**src/rtl/velocity_ramp.sv**
```systemverilog
// Slew-rate limiter for VX/VY/WZ sign-magnitude velocity commands, stepped on a prescaled tick.
// Optional emergency stop input is compiled in with VELOCITY_RAMP_ESTOP_EN.
module velocity_ramp #(
  parameter int                 N_WIDTH   = 17,
  parameter int                 PRESCALER = 500000,
  parameter logic [N_WIDTH-1:0] STEP_LIN  = 17'b0_00000010_00000000,
  parameter logic [N_WIDTH-1:0] STEP_ANG  = 17'b0_00000000_01000000
) (
  input  logic               VELOCITY_RAMP_CLOCK_50,
  input  logic               VELOCITY_RAMP_RESET_InHigh,
  input  logic               VELOCITY_RAMP_ENABLE_InHigh,
  input  logic               VELOCITY_RAMP_GOAL_FLAG_InLow,
  input  logic [N_WIDTH-1:0] VELOCITY_RAMP_VX_InBus,
  input  logic [N_WIDTH-1:0] VELOCITY_RAMP_VY_InBus,
  input  logic [N_WIDTH-1:0] VELOCITY_RAMP_WZ_InBus,
`ifdef VELOCITY_RAMP_ESTOP_EN
  input  logic               VELOCITY_RAMP_ESTOP_InHigh,
`endif
  output logic [N_WIDTH-1:0] VELOCITY_RAMP_VX_OutBus,
  output logic [N_WIDTH-1:0] VELOCITY_RAMP_VY_OutBus,
  output logic [N_WIDTH-1:0] VELOCITY_RAMP_WZ_OutBus,
  output logic               VELOCITY_RAMP_STOPPED_OutHigh,
  output logic               VELOCITY_RAMP_DONE_OutHigh
);

  localparam int                 MAG_W   = N_WIDTH - 1;
  localparam int                 CNT_W   = $clog2(PRESCALER);
  localparam logic [CNT_W-1:0]   CNT_MAX = CNT_W'(PRESCALER - 1);
  localparam logic [N_WIDTH-1:0] ZERO_W  = {N_WIDTH{1'b0}};
  localparam logic [MAG_W-1:0]   ZERO_M  = {MAG_W{1'b0}};

  typedef enum logic [1:0] {
    IDLE = 2'd0,
    RUN  = 2'd1,
    STOP = 2'd2,
    DONE = 2'd3
  } state_t;

  state_t             state_q;
  logic               done_q;
  logic [CNT_W-1:0]   cnt_q;
  logic [N_WIDTH-1:0] vx_q, vy_q, wz_q;
  logic [N_WIDTH-1:0] vx_d, vy_d, wz_d;
  logic               tick_s;
  logic               all_zero_s;
  logic               estop_s;

`ifdef VELOCITY_RAMP_ESTOP_EN
  assign estop_s = VELOCITY_RAMP_ESTOP_InHigh;
`else
  assign estop_s = 1'b0;
`endif

  // One axis step: reversals pass through zero, magnitude clamps at target, zero is always +0.
  function automatic logic [N_WIDTH-1:0] ramp_axis(input logic [N_WIDTH-1:0] cur,
                                                  input logic [N_WIDTH-1:0] tgt,
                                                  input logic [N_WIDTH-1:0] step);
    logic             cs, ts, ns;
    logic [MAG_W-1:0] cm, tm, sm, nm, dm;
    cs = cur[N_WIDTH-1];
    cm = cur[MAG_W-1:0];
    ts = tgt[N_WIDTH-1];
    tm = tgt[MAG_W-1:0];
    sm = step[MAG_W-1:0];
    if (tm == ZERO_M) ts = 1'b0;
    else              ts = ts;
    if (cm != ZERO_M && cs != ts) begin
      ns = cs;
      nm = (sm < cm) ? (cm - sm) : ZERO_M;
    end else if (tm > cm) begin
      ns = ts;
      dm = tm - cm;
      nm = cm + ((sm < dm) ? sm : dm);
    end else begin
      ns = ts;
      dm = cm - tm;
      nm = cm - ((sm < dm) ? sm : dm);
    end
    if (nm == ZERO_M) ns = 1'b0;
    else              ns = ns;
    return {ns, nm};
  endfunction

  assign tick_s     = (cnt_q == CNT_MAX);
  assign all_zero_s = (vx_q[MAG_W-1:0] == ZERO_M) && (vy_q[MAG_W-1:0] == ZERO_M) &&
                      (wz_q[MAG_W-1:0] == ZERO_M);

  // Free-running prescaler; only reset clears it.
  always_ff @(posedge VELOCITY_RAMP_CLOCK_50) begin
    if (VELOCITY_RAMP_RESET_InHigh) begin
      cnt_q <= {CNT_W{1'b0}};
    end else if (tick_s) begin
      cnt_q <= {CNT_W{1'b0}};
    end else begin
      cnt_q <= cnt_q + CNT_W'(1);
    end
  end

  // Control FSM; transitions are evaluated every cycle, DONE flag registered with the state.
  always_ff @(posedge VELOCITY_RAMP_CLOCK_50) begin
    if (VELOCITY_RAMP_RESET_InHigh) begin
      state_q <= IDLE;
      done_q  <= 1'b0;
    end else if (estop_s) begin
      state_q <= IDLE;
      done_q  <= 1'b0;
    end else begin
      done_q <= 1'b0;
      case (state_q)
        IDLE: begin
          if (VELOCITY_RAMP_ENABLE_InHigh && VELOCITY_RAMP_GOAL_FLAG_InLow) state_q <= RUN;
          else                                                             state_q <= IDLE;
        end
        RUN: begin
          if (!VELOCITY_RAMP_ENABLE_InHigh || !VELOCITY_RAMP_GOAL_FLAG_InLow) state_q <= STOP;
          else                                                               state_q <= RUN;
        end
        STOP: begin
          if (!all_zero_s) begin
            state_q <= STOP;
          end else if (!VELOCITY_RAMP_ENABLE_InHigh) begin
            state_q <= IDLE;
          end else if (!VELOCITY_RAMP_GOAL_FLAG_InLow) begin
            state_q <= DONE;
            done_q  <= 1'b1;
          end else begin
            state_q <= RUN;
          end
        end
        DONE: begin
          if (!VELOCITY_RAMP_ENABLE_InHigh) begin
            state_q <= IDLE;
          end else if (VELOCITY_RAMP_GOAL_FLAG_InLow) begin
            state_q <= RUN;
          end else begin
            state_q <= DONE;
            done_q  <= 1'b1;
          end
        end
        default: begin
          state_q <= IDLE;
        end
      endcase
    end
  end

  // Setpoint next-state: ramp toward inputs in RUN, toward zero in STOP, zero elsewhere.
  always_comb begin
    vx_d = vx_q;
    vy_d = vy_q;
    wz_d = wz_q;
    if (estop_s) begin
      vx_d = ZERO_W;
      vy_d = ZERO_W;
      wz_d = ZERO_W;
    end else begin
      case (state_q)
        RUN: begin
          if (tick_s) begin
            vx_d = ramp_axis(vx_q, VELOCITY_RAMP_VX_InBus, STEP_LIN);
            vy_d = ramp_axis(vy_q, VELOCITY_RAMP_VY_InBus, STEP_LIN);
            wz_d = ramp_axis(wz_q, VELOCITY_RAMP_WZ_InBus, STEP_ANG);
          end else begin
            vx_d = vx_q;
            vy_d = vy_q;
            wz_d = wz_q;
          end
        end
        STOP: begin
          if (tick_s) begin
            vx_d = ramp_axis(vx_q, ZERO_W, STEP_LIN);
            vy_d = ramp_axis(vy_q, ZERO_W, STEP_LIN);
            wz_d = ramp_axis(wz_q, ZERO_W, STEP_ANG);
          end else begin
            vx_d = vx_q;
            vy_d = vy_q;
            wz_d = wz_q;
          end
        end
        default: begin
          vx_d = ZERO_W;
          vy_d = ZERO_W;
          wz_d = ZERO_W;
        end
      endcase
    end
  end

  // Setpoint registers; reset is an abrupt stop.
  always_ff @(posedge VELOCITY_RAMP_CLOCK_50) begin
    if (VELOCITY_RAMP_RESET_InHigh) begin
      vx_q <= ZERO_W;
      vy_q <= ZERO_W;
      wz_q <= ZERO_W;
    end else begin
      vx_q <= vx_d;
      vy_q <= vy_d;
      wz_q <= wz_d;
    end
  end

  assign VELOCITY_RAMP_VX_OutBus       = vx_q;
  assign VELOCITY_RAMP_VY_OutBus       = vy_q;
  assign VELOCITY_RAMP_WZ_OutBus       = wz_q;
  assign VELOCITY_RAMP_STOPPED_OutHigh = all_zero_s;
  assign VELOCITY_RAMP_DONE_OutHigh    = done_q;

endmodule

```
**config.mk**
```make
export PLATFORM = asap7
export DESIGN_NAME = velocity_ramp
export DESIGN_NICKNAME = d
export VERILOG_FILES = /design/src/rtl/velocity_ramp.sv
export SDC_FILE = /design/constraint.sdc
export NUM_CORES = 1
export LEC_CHECK = 0
export ABC_AREA = 1
export BUFFER_PORTS_ARGS = -buffer_cell BUFx3_ASAP7_75t_R
export CAP_MARGIN = 5
export CORE_ASPECT_RATIO = 1.2
export CORE_MARGIN = 1
export CORE_UTILIZATION = 40
export CORNER = BC
export DETAILED_ROUTE_END_ITERATION = 16
export SETUP_SLACK_MARGIN = 30.0
export SLEW_MARGIN = 20
export SYNTH_ARGS = -nofsm -noshare
export SYNTH_HDL_FRONTEND = slang
export SYNTH_SLANG_ARGS = --single-unit
```
**constraint.sdc**
```tcl
# times in ps, capacitances in fF
create_clock -name VELOCITY_RAMP_CLOCK_50 -period 470 [get_ports VELOCITY_RAMP_CLOCK_50]
set_input_delay 23.5 -clock VELOCITY_RAMP_CLOCK_50 [delete_from_list [all_inputs] [get_ports VELOCITY_RAMP_CLOCK_50]]
set_output_delay 23.5 -clock VELOCITY_RAMP_CLOCK_50 [all_outputs]
set_load 10 [all_outputs]
```
==> Word-level counts from Yosys, hierarchy flattened <==
Cells that the tools add are included.
{ "word_totals": {"ff_bits": 73, "word_cells": 161} }
{ "classes": {"add_sub_neg": 19, "order_cmp": 12, "n_eq_ne": 15, "muxes": 73, "n_reduce_logical": 33} }
{ "op_table": {"columns": ["op", "count"], "rows": [
  ["two-way mux 16 bit", 33],
  ["zero test 16 bit", 12],
  ["subtractor 16 bit", 12],
  ["two-way mux 17 bit", 6],
  ["one-hot mux 17 bit (2 select lines)", 3],
  ["< comparator 10 x 16 -> 1 bit (first input constant)", 6],
  ["adder 16 bit", 3],
  ["greater-than comparator 16 bit", 3],
  ["< comparator 7 x 16 -> 1 bit (first input constant)", 3],
  ["nonzero test 16 bit", 3],
  ["subtractor 16 x 10 -> 16 bit (second input constant)", 2],
  ["two-way mux 1 bit", 25],
  ["adder 19 x 1 -> 19 bit (second input constant)", 1],
  ["== test 19 bit (second input constant)", 1],
  ["inequality test 3 bit (second input constant)", 6],
  ["subtractor 16 x 7 -> 16 bit (second input constant)", 1],
  ["AND reduction 4 bit", 3],
  ["logical AND 1 bit", 9],
  ["two-way mux 2 bit", 4],
  ["one-hot mux 2 bit (4 select lines)", 1],
  ["== test 2 bit (second input constant)", 2],
  ["inequality test 2 bit (second input constant)", 2],
  ["inequality test 1 bit", 3],
  ["== test 2 x 1 -> 1 bit (second input constant)", 1],
  ["other kinds (6)", 7]
]} }

==> Longest topological paths before layout <==
Gate-level depths: netlist of the first run.
{ "logic_depth": {"depth_word": 13, "depth_mapped": 33} }

==> Least setup slack after synthesis of the first run <==
Ideal clock, no wire load.
{ "synth_timing": {"path_type": "reg2reg", "startpoint": "register wz_q[1] (netlist: VELOCITY_RAMP_WZ_OutBus[1])", "endpoint": "register wz_q[16] (netlist: VELOCITY_RAMP_WZ_OutBus[16])", "arrival_time_ps": 524.8, "required_ps": 455.8, "slack_ps": -68.9, "path_stages_with_launch": 27, "period_less_slack_ps": 538.9, "path_cell_list": "DFFHQNx1 -> BUFx3 -> INVx1 -> FAx1 -> AOI21x1 -> OAI21x1 -> XOR2x1 -> NOR2x1 -> NAND2x1 -> NOR2x1 -> NAND2x2 -> NOR2x2 -> NAND2x2 -> AOI21x1 -> OAI21x1 -> AOI21x1 -> OAI21x1 -> AOI21x1 -> OAI21x1 -> AOI21x1 -> XOR2x1 -> AOI21x1 -> NOR2x1 -> NAND3x1 -> AND2x2 -> NAND2x1 -> AOI21x1"} }
{ "synth_via": {"elab_chain_len": 12, "word_cells_on_any_way": 34, "classes_between": "add/sub (6); order compare (4); eq/ne (2); mux (16); reduce/logical (6)"} }
{ "synth_lines": {"columns": ["element", "line_no", "text"], "rows": [
  ["start: declaration", "42", "logic [N_WIDTH-1:0] vx_q, vy_q, wz_q;"],
  ["start signal: assignment", "198", "wz_q <= wz_d;"],
  ["subtractor 16 bit (on tied branches)", "76, 72", null],
  ["< comparator 7 x 16 -> 1 bit (on tied branches)", "77, 73", null],
  ["two-way mux 16 bit (on tied branches)", "77, 73", null],
  ["subtractor 16 bit / adder 16 bit (equally long branches)", "77, 73", null],
  ["two-way mux 16 bit", "70", "end else if (tm > cm) begin"],
  ["two-way mux 16 bit", "67", "if (cm != ZERO_M && cs != ts) begin"],
  ["two-way mux 16 bit", "159", "if (tick_s) begin"],
  ["two-way mux 16 bit", "157", "case (state_q)"],
  ["zero test 16 bit", "79", "if (nm == ZERO_M) ns = 1'b0;"],
  ["two-way mux 1 bit", "79", null],
  ["two-way mux 17 bit", "159", null],
  ["one-hot mux 17 bit (2 select lines)", "157", null]
]} }
Several ways; a longest one is shown, not always the timed one. The select of a mux whose other input is x is not followed.
A chain may end at the register's enable or synchronous reset.

==> Worst setup path in the final report of the first run <==
{ "layout_timing": {"startpoint": "register wz_q[4] (netlist: VELOCITY_RAMP_WZ_OutBus[4])", "endpoint": "register wz_q[16] (netlist: VELOCITY_RAMP_WZ_OutBus[16])"} }
Same word-level chain as after synthesis.

==> out/results.tsv, run 1 <==
metric	value	unit
die_w	24.3	µm
antenna_left	0	
worst_slew_pin_slew	194	ps
slew_headroom	0.394	
clk_path_buf_depth	2	
cts_hold_buf	0	
dp_hpwl	5.61	mm
crit_start	VELOCITY_RAMP_WZ_OutBus[4]	
slowest_stage	DFFHQNx2	
critPathKind	flop to flop	
drive_above_1_share	0.442	
status	finished, violations left	
ys_warn_count	1	
vias_per_cell	6.94	
critPathMaxStageDelay	54	ps
hold_class	input pin to flop	
clock_skew	3.39	ps
grt-ovfl-total	0	
cts-root-buf	BUFx8	
dieArea	700	µm²
endpoint	VELOCITY_RAMP_WZ_OutBus[16]	
wl_per_cell	2.19	µm
worst_setup_path_end_kind	flop	
rr_startpoint	VELOCITY_RAMP_WZ_OutBus[4]	
drv_cap	0	
vias	20800	
ys_seq_elements	73	
synthFlopType	DFFHQNx1	
fmax	2.05	GHz
finalWorstSetupSlack	-19.0	ps
rsz0062_at_grt	yes	
grt_pass1_wl	10.0	mm
die_h	28.8	µm
pin_count	108	
cp.required	500	ps
cts_num_sinks	73	
r2r_end	VELOCITY_RAMP_WZ_OutBus[16]	
start_util	0.406	
grt_max_degree	64	
nets	2861	
cts_buffers	9	
violations	negative setup slack	
setup_tns	-35.7	ps
min_period_over_period	1.04	
path_delay_family	simple AND/OR/NAND/NOR gates	
drtIter0Drc	237	
dr.pass1.iters	4	
cts.clk_slew.worst_paths	15	ps
syn-mean-instance-area	0.105	µm²
gp_congestion	0.620	
holdWs	4.37	ps
cp.depth	29	
start_kind	flop	
hold_violations	0	
coreArea	589	µm²
fin_crit	489	ps
num_antenna_cells	0	
cts_tree	done	
worst-path-buf-inv	5	
wirelength	6.58	mm
cp_max_fo	5	
synthCells	2275	
clock_latency	44	ps
netlist_area	239	µm²
p_leak	233	nW
num-fill-cells	3152	
grt_pass1_vias	19600	
worstPathArrival	519	ps
syn_to_final_growth	25.3	%
row_count	98	
power_density	5640	nW/µm²
grt_usage	0.113	
ff2ff_setup_slack	-19	ps
slew_violations	0	
synthArstFlopShare	0	
synth.net_count	2336	
setup_violations	8	
htreeDepth	3	
synthDistinctLibCells	45	
worstRegToRegCells	29	
drc	0	
ys_seq_area_frac	0.0890	
ir_drop	2050	µV
io_buffers	107	
-- cell families after synthesis --
| logic type | after synthesis | share of synthesized area |
|---|---|---|
| buffers and inverters | 430 | 0.0974 |
| DFF | 73 | 0.0890 |
| adders and majority gates | 12 | 0.00841 |
| and+or+nand+nor | 905 | 0.373 |
| xor gates and xnor gates | 184 | 0.124 |
| AOI/OAI and AO/OA | 671 | 0.308 |
-- stage by stage --
stage | area [µm²] | total power [mW] | utilization | cells | setup WS [ps]
floorplan | 242 | 1.14 | - | 2275 | -11.5
global placement | 287 | 1.41 | 0.487 | 2914 | -18.6
detailed placement | 287 | 1.41 | 0.487 | 2914 | -20.9
CTS | 295 | 1.67 | 0.501 | 2965 | -12.0
global route | 300 | 1.74 | 0.509 | 3001 | -32.0
finish | 300 | 1.69 | 0.509 | 3001 | -19.0
-- cell usage after synthesis, types with 2 or more instances --
cell type | instances | share of area
INVx1 | 319 | 0.058
NOR2x1 | 278 | 0.10
NAND2x1 | 275 | 0.10
AOI21x1 | 177 | 0.086
AO21x1 | 165 | 0.060
OAI21x1 | 162 | 0.079
XOR2x2 | 153 | 0.10
OA21x2 | 124 | 0.053
AND2x2 | 109 | 0.040
DFFHQNx1 | 73 | 0.089
AND3x1 | 60 | 0.022
NAND3x1 | 57 | 0.038
BUFx2 | 49 | 0.015
NOR3x1 | 26 | 0.017
INVx2 | 22 | 0.0054
NOR2x2 | 22 | 0.013
XNOR2x2 | 19 | 0.013
AOI221x1 | 18 | 0.015
NAND2x2 | 18 | 0.011
BUFx3 | 16 | 0.0059
OR4x1 | 14 | 0.0060
AND4x1 | 12 | 0.0051
BUFx6f | 12 | 0.0073
OA211x2 | 12 | 0.0059
AND5x1 | 10 | 0.0049
BUFx4f | 9 | 0.0044
OR2x2 | 7 | 0.0026
OR3x1 | 7 | 0.0026
XOR2x1 | 7 | 0.0051
FAx1 | 6 | 0.0051
MAJx2 | 6 | 0.0033
XNOR2x1 | 5 | 0.0037
AOI211x1 | 4 | 0.0029
NAND3x2 | 4 | 0.0049
OR5x1 | 4 | 0.0020
AO221x1 | 2 | 0.0012
AO32x1 | 2 | 0.00098
AOI22x1 | 2 | 0.0012
OAI22x1 | 2 | 0.0012
-- registers in the layout (all words and copies together), names as in the netlist --
signal	count
VELOCITY_RAMP_WZ_OutBus	17
VELOCITY_RAMP_VX_OutBus	17
cnt_q	19
VELOCITY_RAMP_VY_OutBus	17
state_q	2
VELOCITY_RAMP_DONE_OutHigh	1
-- placed cells by master (no fill, tap or decap), types with 3 or more instances in the layout --
cell type	count
BUFx3	573
INVx1	294
NOR2x1	249
NAND2x1	237
AOI21x1	177
OAI21x1	162
AO21x1	158
XOR2x2	153
OA21x2	124
AND2x2	101
AND3x1	59
DFFHQNx1	57
NAND2x2	56
NAND3x1	55
NOR2x2	51
INVx2	44
BUFx6f	28
NOR3x1	23
XNOR2x2	19
AOI221x1	18
DFFHQNx2	16
OR4x1	14
AND4x1	12
OA211x2	12
AND5x1	10
AND2x4	9
BUFx8	9
AO21x2	8
OR2x2	7
OR3x1	7
XOR2x1	7
MAJx2	6
NAND3x2	6
FAx1	6
XNOR2x1	5
INVx3	4
AOI211x1	4
OR5x1	4
NOR3x2	3
-- tightest hold or removal path, stage by stage --
cell	delay, ps
BUFx3	10
INVx1	5
NAND2x1	11
NOR2x1	8
-- per-layer routing --
layer  GRT usage  wire length, µm  vias up
M1             -                -     8402
M2         0.238             2310    11300
M3         0.265             3640      995
M4        0.0134              479       99
M5        0.0214              150        0
M6             0                0        0
M7             0                0        -
-- where the power goes --
part	switching (mW)	leakage, nW	total [mW]	internal, mW
Combinational	0.644	218	1.19	0.548
Sequential	0.0128	12.7	0.260	0.247
Clock	0.113	2.20	0.238	0.125
Total	0.770	233	1.69	0.920
-- worst min path at each step --
stage / startpoint / endpoint / cells past startpoint
floorplan: VELOCITY_RAMP_GOAL_FLAG_InLow / VELOCITY_RAMP_DONE_OutHigh / 3
global placement: cnt_q[13] / cnt_q[13] / 1
detailed placement: cnt_q[13] / cnt_q[13] / 1
CTS: VELOCITY_RAMP_GOAL_FLAG_InLow / VELOCITY_RAMP_DONE_OutHigh / 4
global route: VELOCITY_RAMP_GOAL_FLAG_InLow / VELOCITY_RAMP_DONE_OutHigh / 4
finish: VELOCITY_RAMP_GOAL_FLAG_InLow / VELOCITY_RAMP_DONE_OutHigh / 4
-- cell type report --
cell class / count / area [µm²] / share of cell area
Clock buffer: 11 / 2.08 / 0.00695
Clock inverter: 5 / 0.437 / 0.00146
Inverter: 343 / 16.0 / 0.0532
Multi-Input combinational cell: 1772 / 200 / 0.667
Sequential cell: 73 / 21.5 / 0.0718
Tap cell: 196 / 5.72 / 0.0191
Timing Repair Buffer: 601 / 54.2 / 0.181
-- repair_timing --
action | CTS | global route
setup buffers | 35 | 36
pin swaps | 91 | 105
endpoints found under the setup margin | 30 | 33
gates resized for setup | 54 | 34
endpoints found under the hold margin | 0 | 0
No activity file was read; power rests on OpenSTA's default activity.
==> run 2, diff against run 1 <==
- PLACE_DENSITY_LB_ADDON: default -> 0.25
==> run 2 against run 1 <==
The flow still finishes with violations (negative setup slack). First-iteration DRC count decreased by 3.4%. Non-clock buffer count decreased by 22. Clock power increased by 37%. Clock skew decreased by 0.31 ps. Core utilization decreased by 0.36 points. Global-route usage decreased by 0.13 points. Wire length decreased by 2.2%. Cell area decreased by 0.70%. Sequential cell count unchanged. Critical path depth decreased by 1. Critical endpoint unchanged. Largest power group unchanged.
==> out/results.tsv, run 2 (same netlist as run 1, synthesis figures left out) <==
metric	value	unit
power	1.76	mW
p_int	1.01	mW
start_util	0.406	
critPathKind	flop to flop	
pin_count	108	
whs_endpoint	VELOCITY_RAMP_DONE_OutHigh	
start_kind	flop	
syn_to_final_growth	24.5	%
hold_depth	4	
p_leak	230	nW
hold_class	input pin to flop	
critPathMaxStageDelay	53	ps
slew_violations	0	
hold_violations	0	
fmax	2.02	GHz
vias	20700	
wl_m4	406	µm
grt_pass1_vias	19600	
grt_max_degree	64	
layout.cells.most_common_list	BUFx3 (556), INVx1 (294), NOR2x1 (253), NAND2x1 (248), AOI21x1 (177)	
cts-root-buf	BUFx8	
cts_tree	done	
setup_tns	-30.4	ps
violations	negative setup slack	
wl_m2	2.36	mm
cpMostUsedCell	AOI21x1	
grt_pass1_wl	9.97	mm
antenna_left	0	
ff2ff_setup_slack	-25	ps
wl_m3	3.54	mm
coreArea	589	µm²
row_count	98	
cts.clk_slew.worst_paths	14	ps
die_h	28.8	µm
p_sw_frac	0.429	
wl_per_cell	2.16	µm
clock_power_share	0.185	
num-fill-cells	3266	
worstPathArrival	525	ps
power_frac_seq	0.147	
htreeDepth	3	
worstRegToRegCells	28	
rr_startpoint	VELOCITY_RAMP_WZ_OutBus[3]	
r2r_end	VELOCITY_RAMP_WZ_OutBus[16]	
rsz0062_at_grt	yes	
drtIter0Drc	229	
dieArea	700	µm²
grt_usage	0.111	
clock_latency	44	ps
slew_headroom	0.378	
drc	0	
clock_skew	3.08	ps
dp_hpwl	5.51	mm
hold_start	VELOCITY_RAMP_GOAL_FLAG_InLow	
power_density	5920	nW/µm²
cts_num_sinks	73	
wirelength	6.43	mm
die_w	24.3	µm
grt-ovfl-total	0	
fin_crit	495	ps
clk_path_buf_depth	2	
num_antenna_cells	0	
slowest_stage	DFFHQNx2	
dr.pass1.iters	6	
layout_commonest_cell	BUFx3	
ir_drop	2690	µV
drive_above_1_share	0.431	
cts_buffers	9	
min_period_over_period	1.05	
vias_per_cell	6.93	
cp.required	500	ps
drv_cap	0	
regMostFlops	cnt_q	
setup_violations	4	
worst_setup_path_end_kind	flop	
cp_max_fo	7	
finalWorstSetupSlack	-25.3	ps
largest_reg_flops	19	
p_comb_frac	0.668	
nets	2839	
gp_congestion	0.616	
status	finished, violations left	
worst_slew_pin_slew	199	ps
io_buffers	107	
switchingPower	0.756	mW
==> run 2: cell type report <==
| cell class | count | area, µm² | share of cell area |
|---|---|---|---|
| tap | 196 | 5.72 | 0.0192 |
| inverter | 343 | 16.0 | 0.0537 |
| clock buffer | 15 | 3.63 | 0.0122 |
| multi-input combinational | 1772 | 199 | 0.668 |
| clock inverter | 1 | 0.117 | 0.000392 |
| timing repair buffer | 579 | 52.0 | 0.175 |
| sequential | 73 | 21.5 | 0.0722 |
==> run 2: how the worst max path moves through the flow <==
| stage | to | start | depth (start not counted) |
|---|---|---|---|
| 2_1_floorplan | VELOCITY_RAMP_WZ_OutBus[16] | VELOCITY_RAMP_WZ_OutBus[1] | 26 |
| 3_3_place_gp | VELOCITY_RAMP_WZ_OutBus[16] | VELOCITY_RAMP_WZ_OutBus[5] | 27 |
| 3_5_place_dp | VELOCITY_RAMP_WZ_OutBus[16] | VELOCITY_RAMP_WZ_OutBus[4] | 26 |
| 4_1_cts | VELOCITY_RAMP_WZ_OutBus[16] | VELOCITY_RAMP_WZ_OutBus[3] | 26 |
| 5_1_grt | VELOCITY_RAMP_WZ_OutBus[16] | VELOCITY_RAMP_WZ_OutBus[5] | 26 |
| 6_report | VELOCITY_RAMP_WZ_OutBus[16] | VELOCITY_RAMP_WZ_OutBus[3] | 28 |
==> run 2: through the flow <==
| step | instance area, µm² | setup WS [ps] | hold slack [ps] | util | std cells |
|---|---|---|---|---|---|
| floorplan | 242 | -11.5 | 34.9 | - | 2275 |
| global placement | 286 | -19.1 | 42.1 | 0.485 | 2905 |
| detailed placement | 286 | -22.7 | 41.9 | 0.485 | 2905 |
| CTS | 294 | -18.4 | 1.84 | 0.499 | 2951 |
| global route | 298 | -39.4 | 2.82 | 0.506 | 2979 |
| finish | 298 | -25.3 | 4.36 | 0.506 | 2979 |
==> run 2: power by group through the flow <==
stage | Combinational [mW] | Clock, mW | Sequential [mW]
2_1_floorplan | 0.875 | 0 | 0.260
3_3_place_gp | 1.14 | 0 | 0.267
3_5_place_dp | 1.14 | 0 | 0.267
4_1_cts | 1.16 | 0.329 | 0.260
5_1_grt | 1.22 | 0.337 | 0.261
6_report | 1.18 | 0.326 | 0.260
==> run 2: critical path, delay by kind of cell, from the launching register on <==
kind / cells / cell delay (ps)
simple gates: 13 / 181
flops: 1 / 53
xor+xnor: 1 / 19
buf+inv: 2 / 35
compound gates: 12 / 183
==> run 2: per-layer routing <==
metal | up-vias | part of all wire | global-route usage
M1 | 8354 | - | -
M2 | 11300 | 0.37 | 0.240
M3 | 880 | 0.55 | 0.260
M4 | 94 | 0.063 | 0.0142
M5 | 2 | 0.020 | 0.0171
M6 | 2 | 0 | 0
M7 | - | 0 | 0
==> run 2: repair_timing <==
item	CTS	global route
pin swaps	60	85
hold endpoints to repair	0	0
hold buffers	0	0
setup endpoints to repair	30	33
setup buffers	30	28
gates resized for setup	35	35
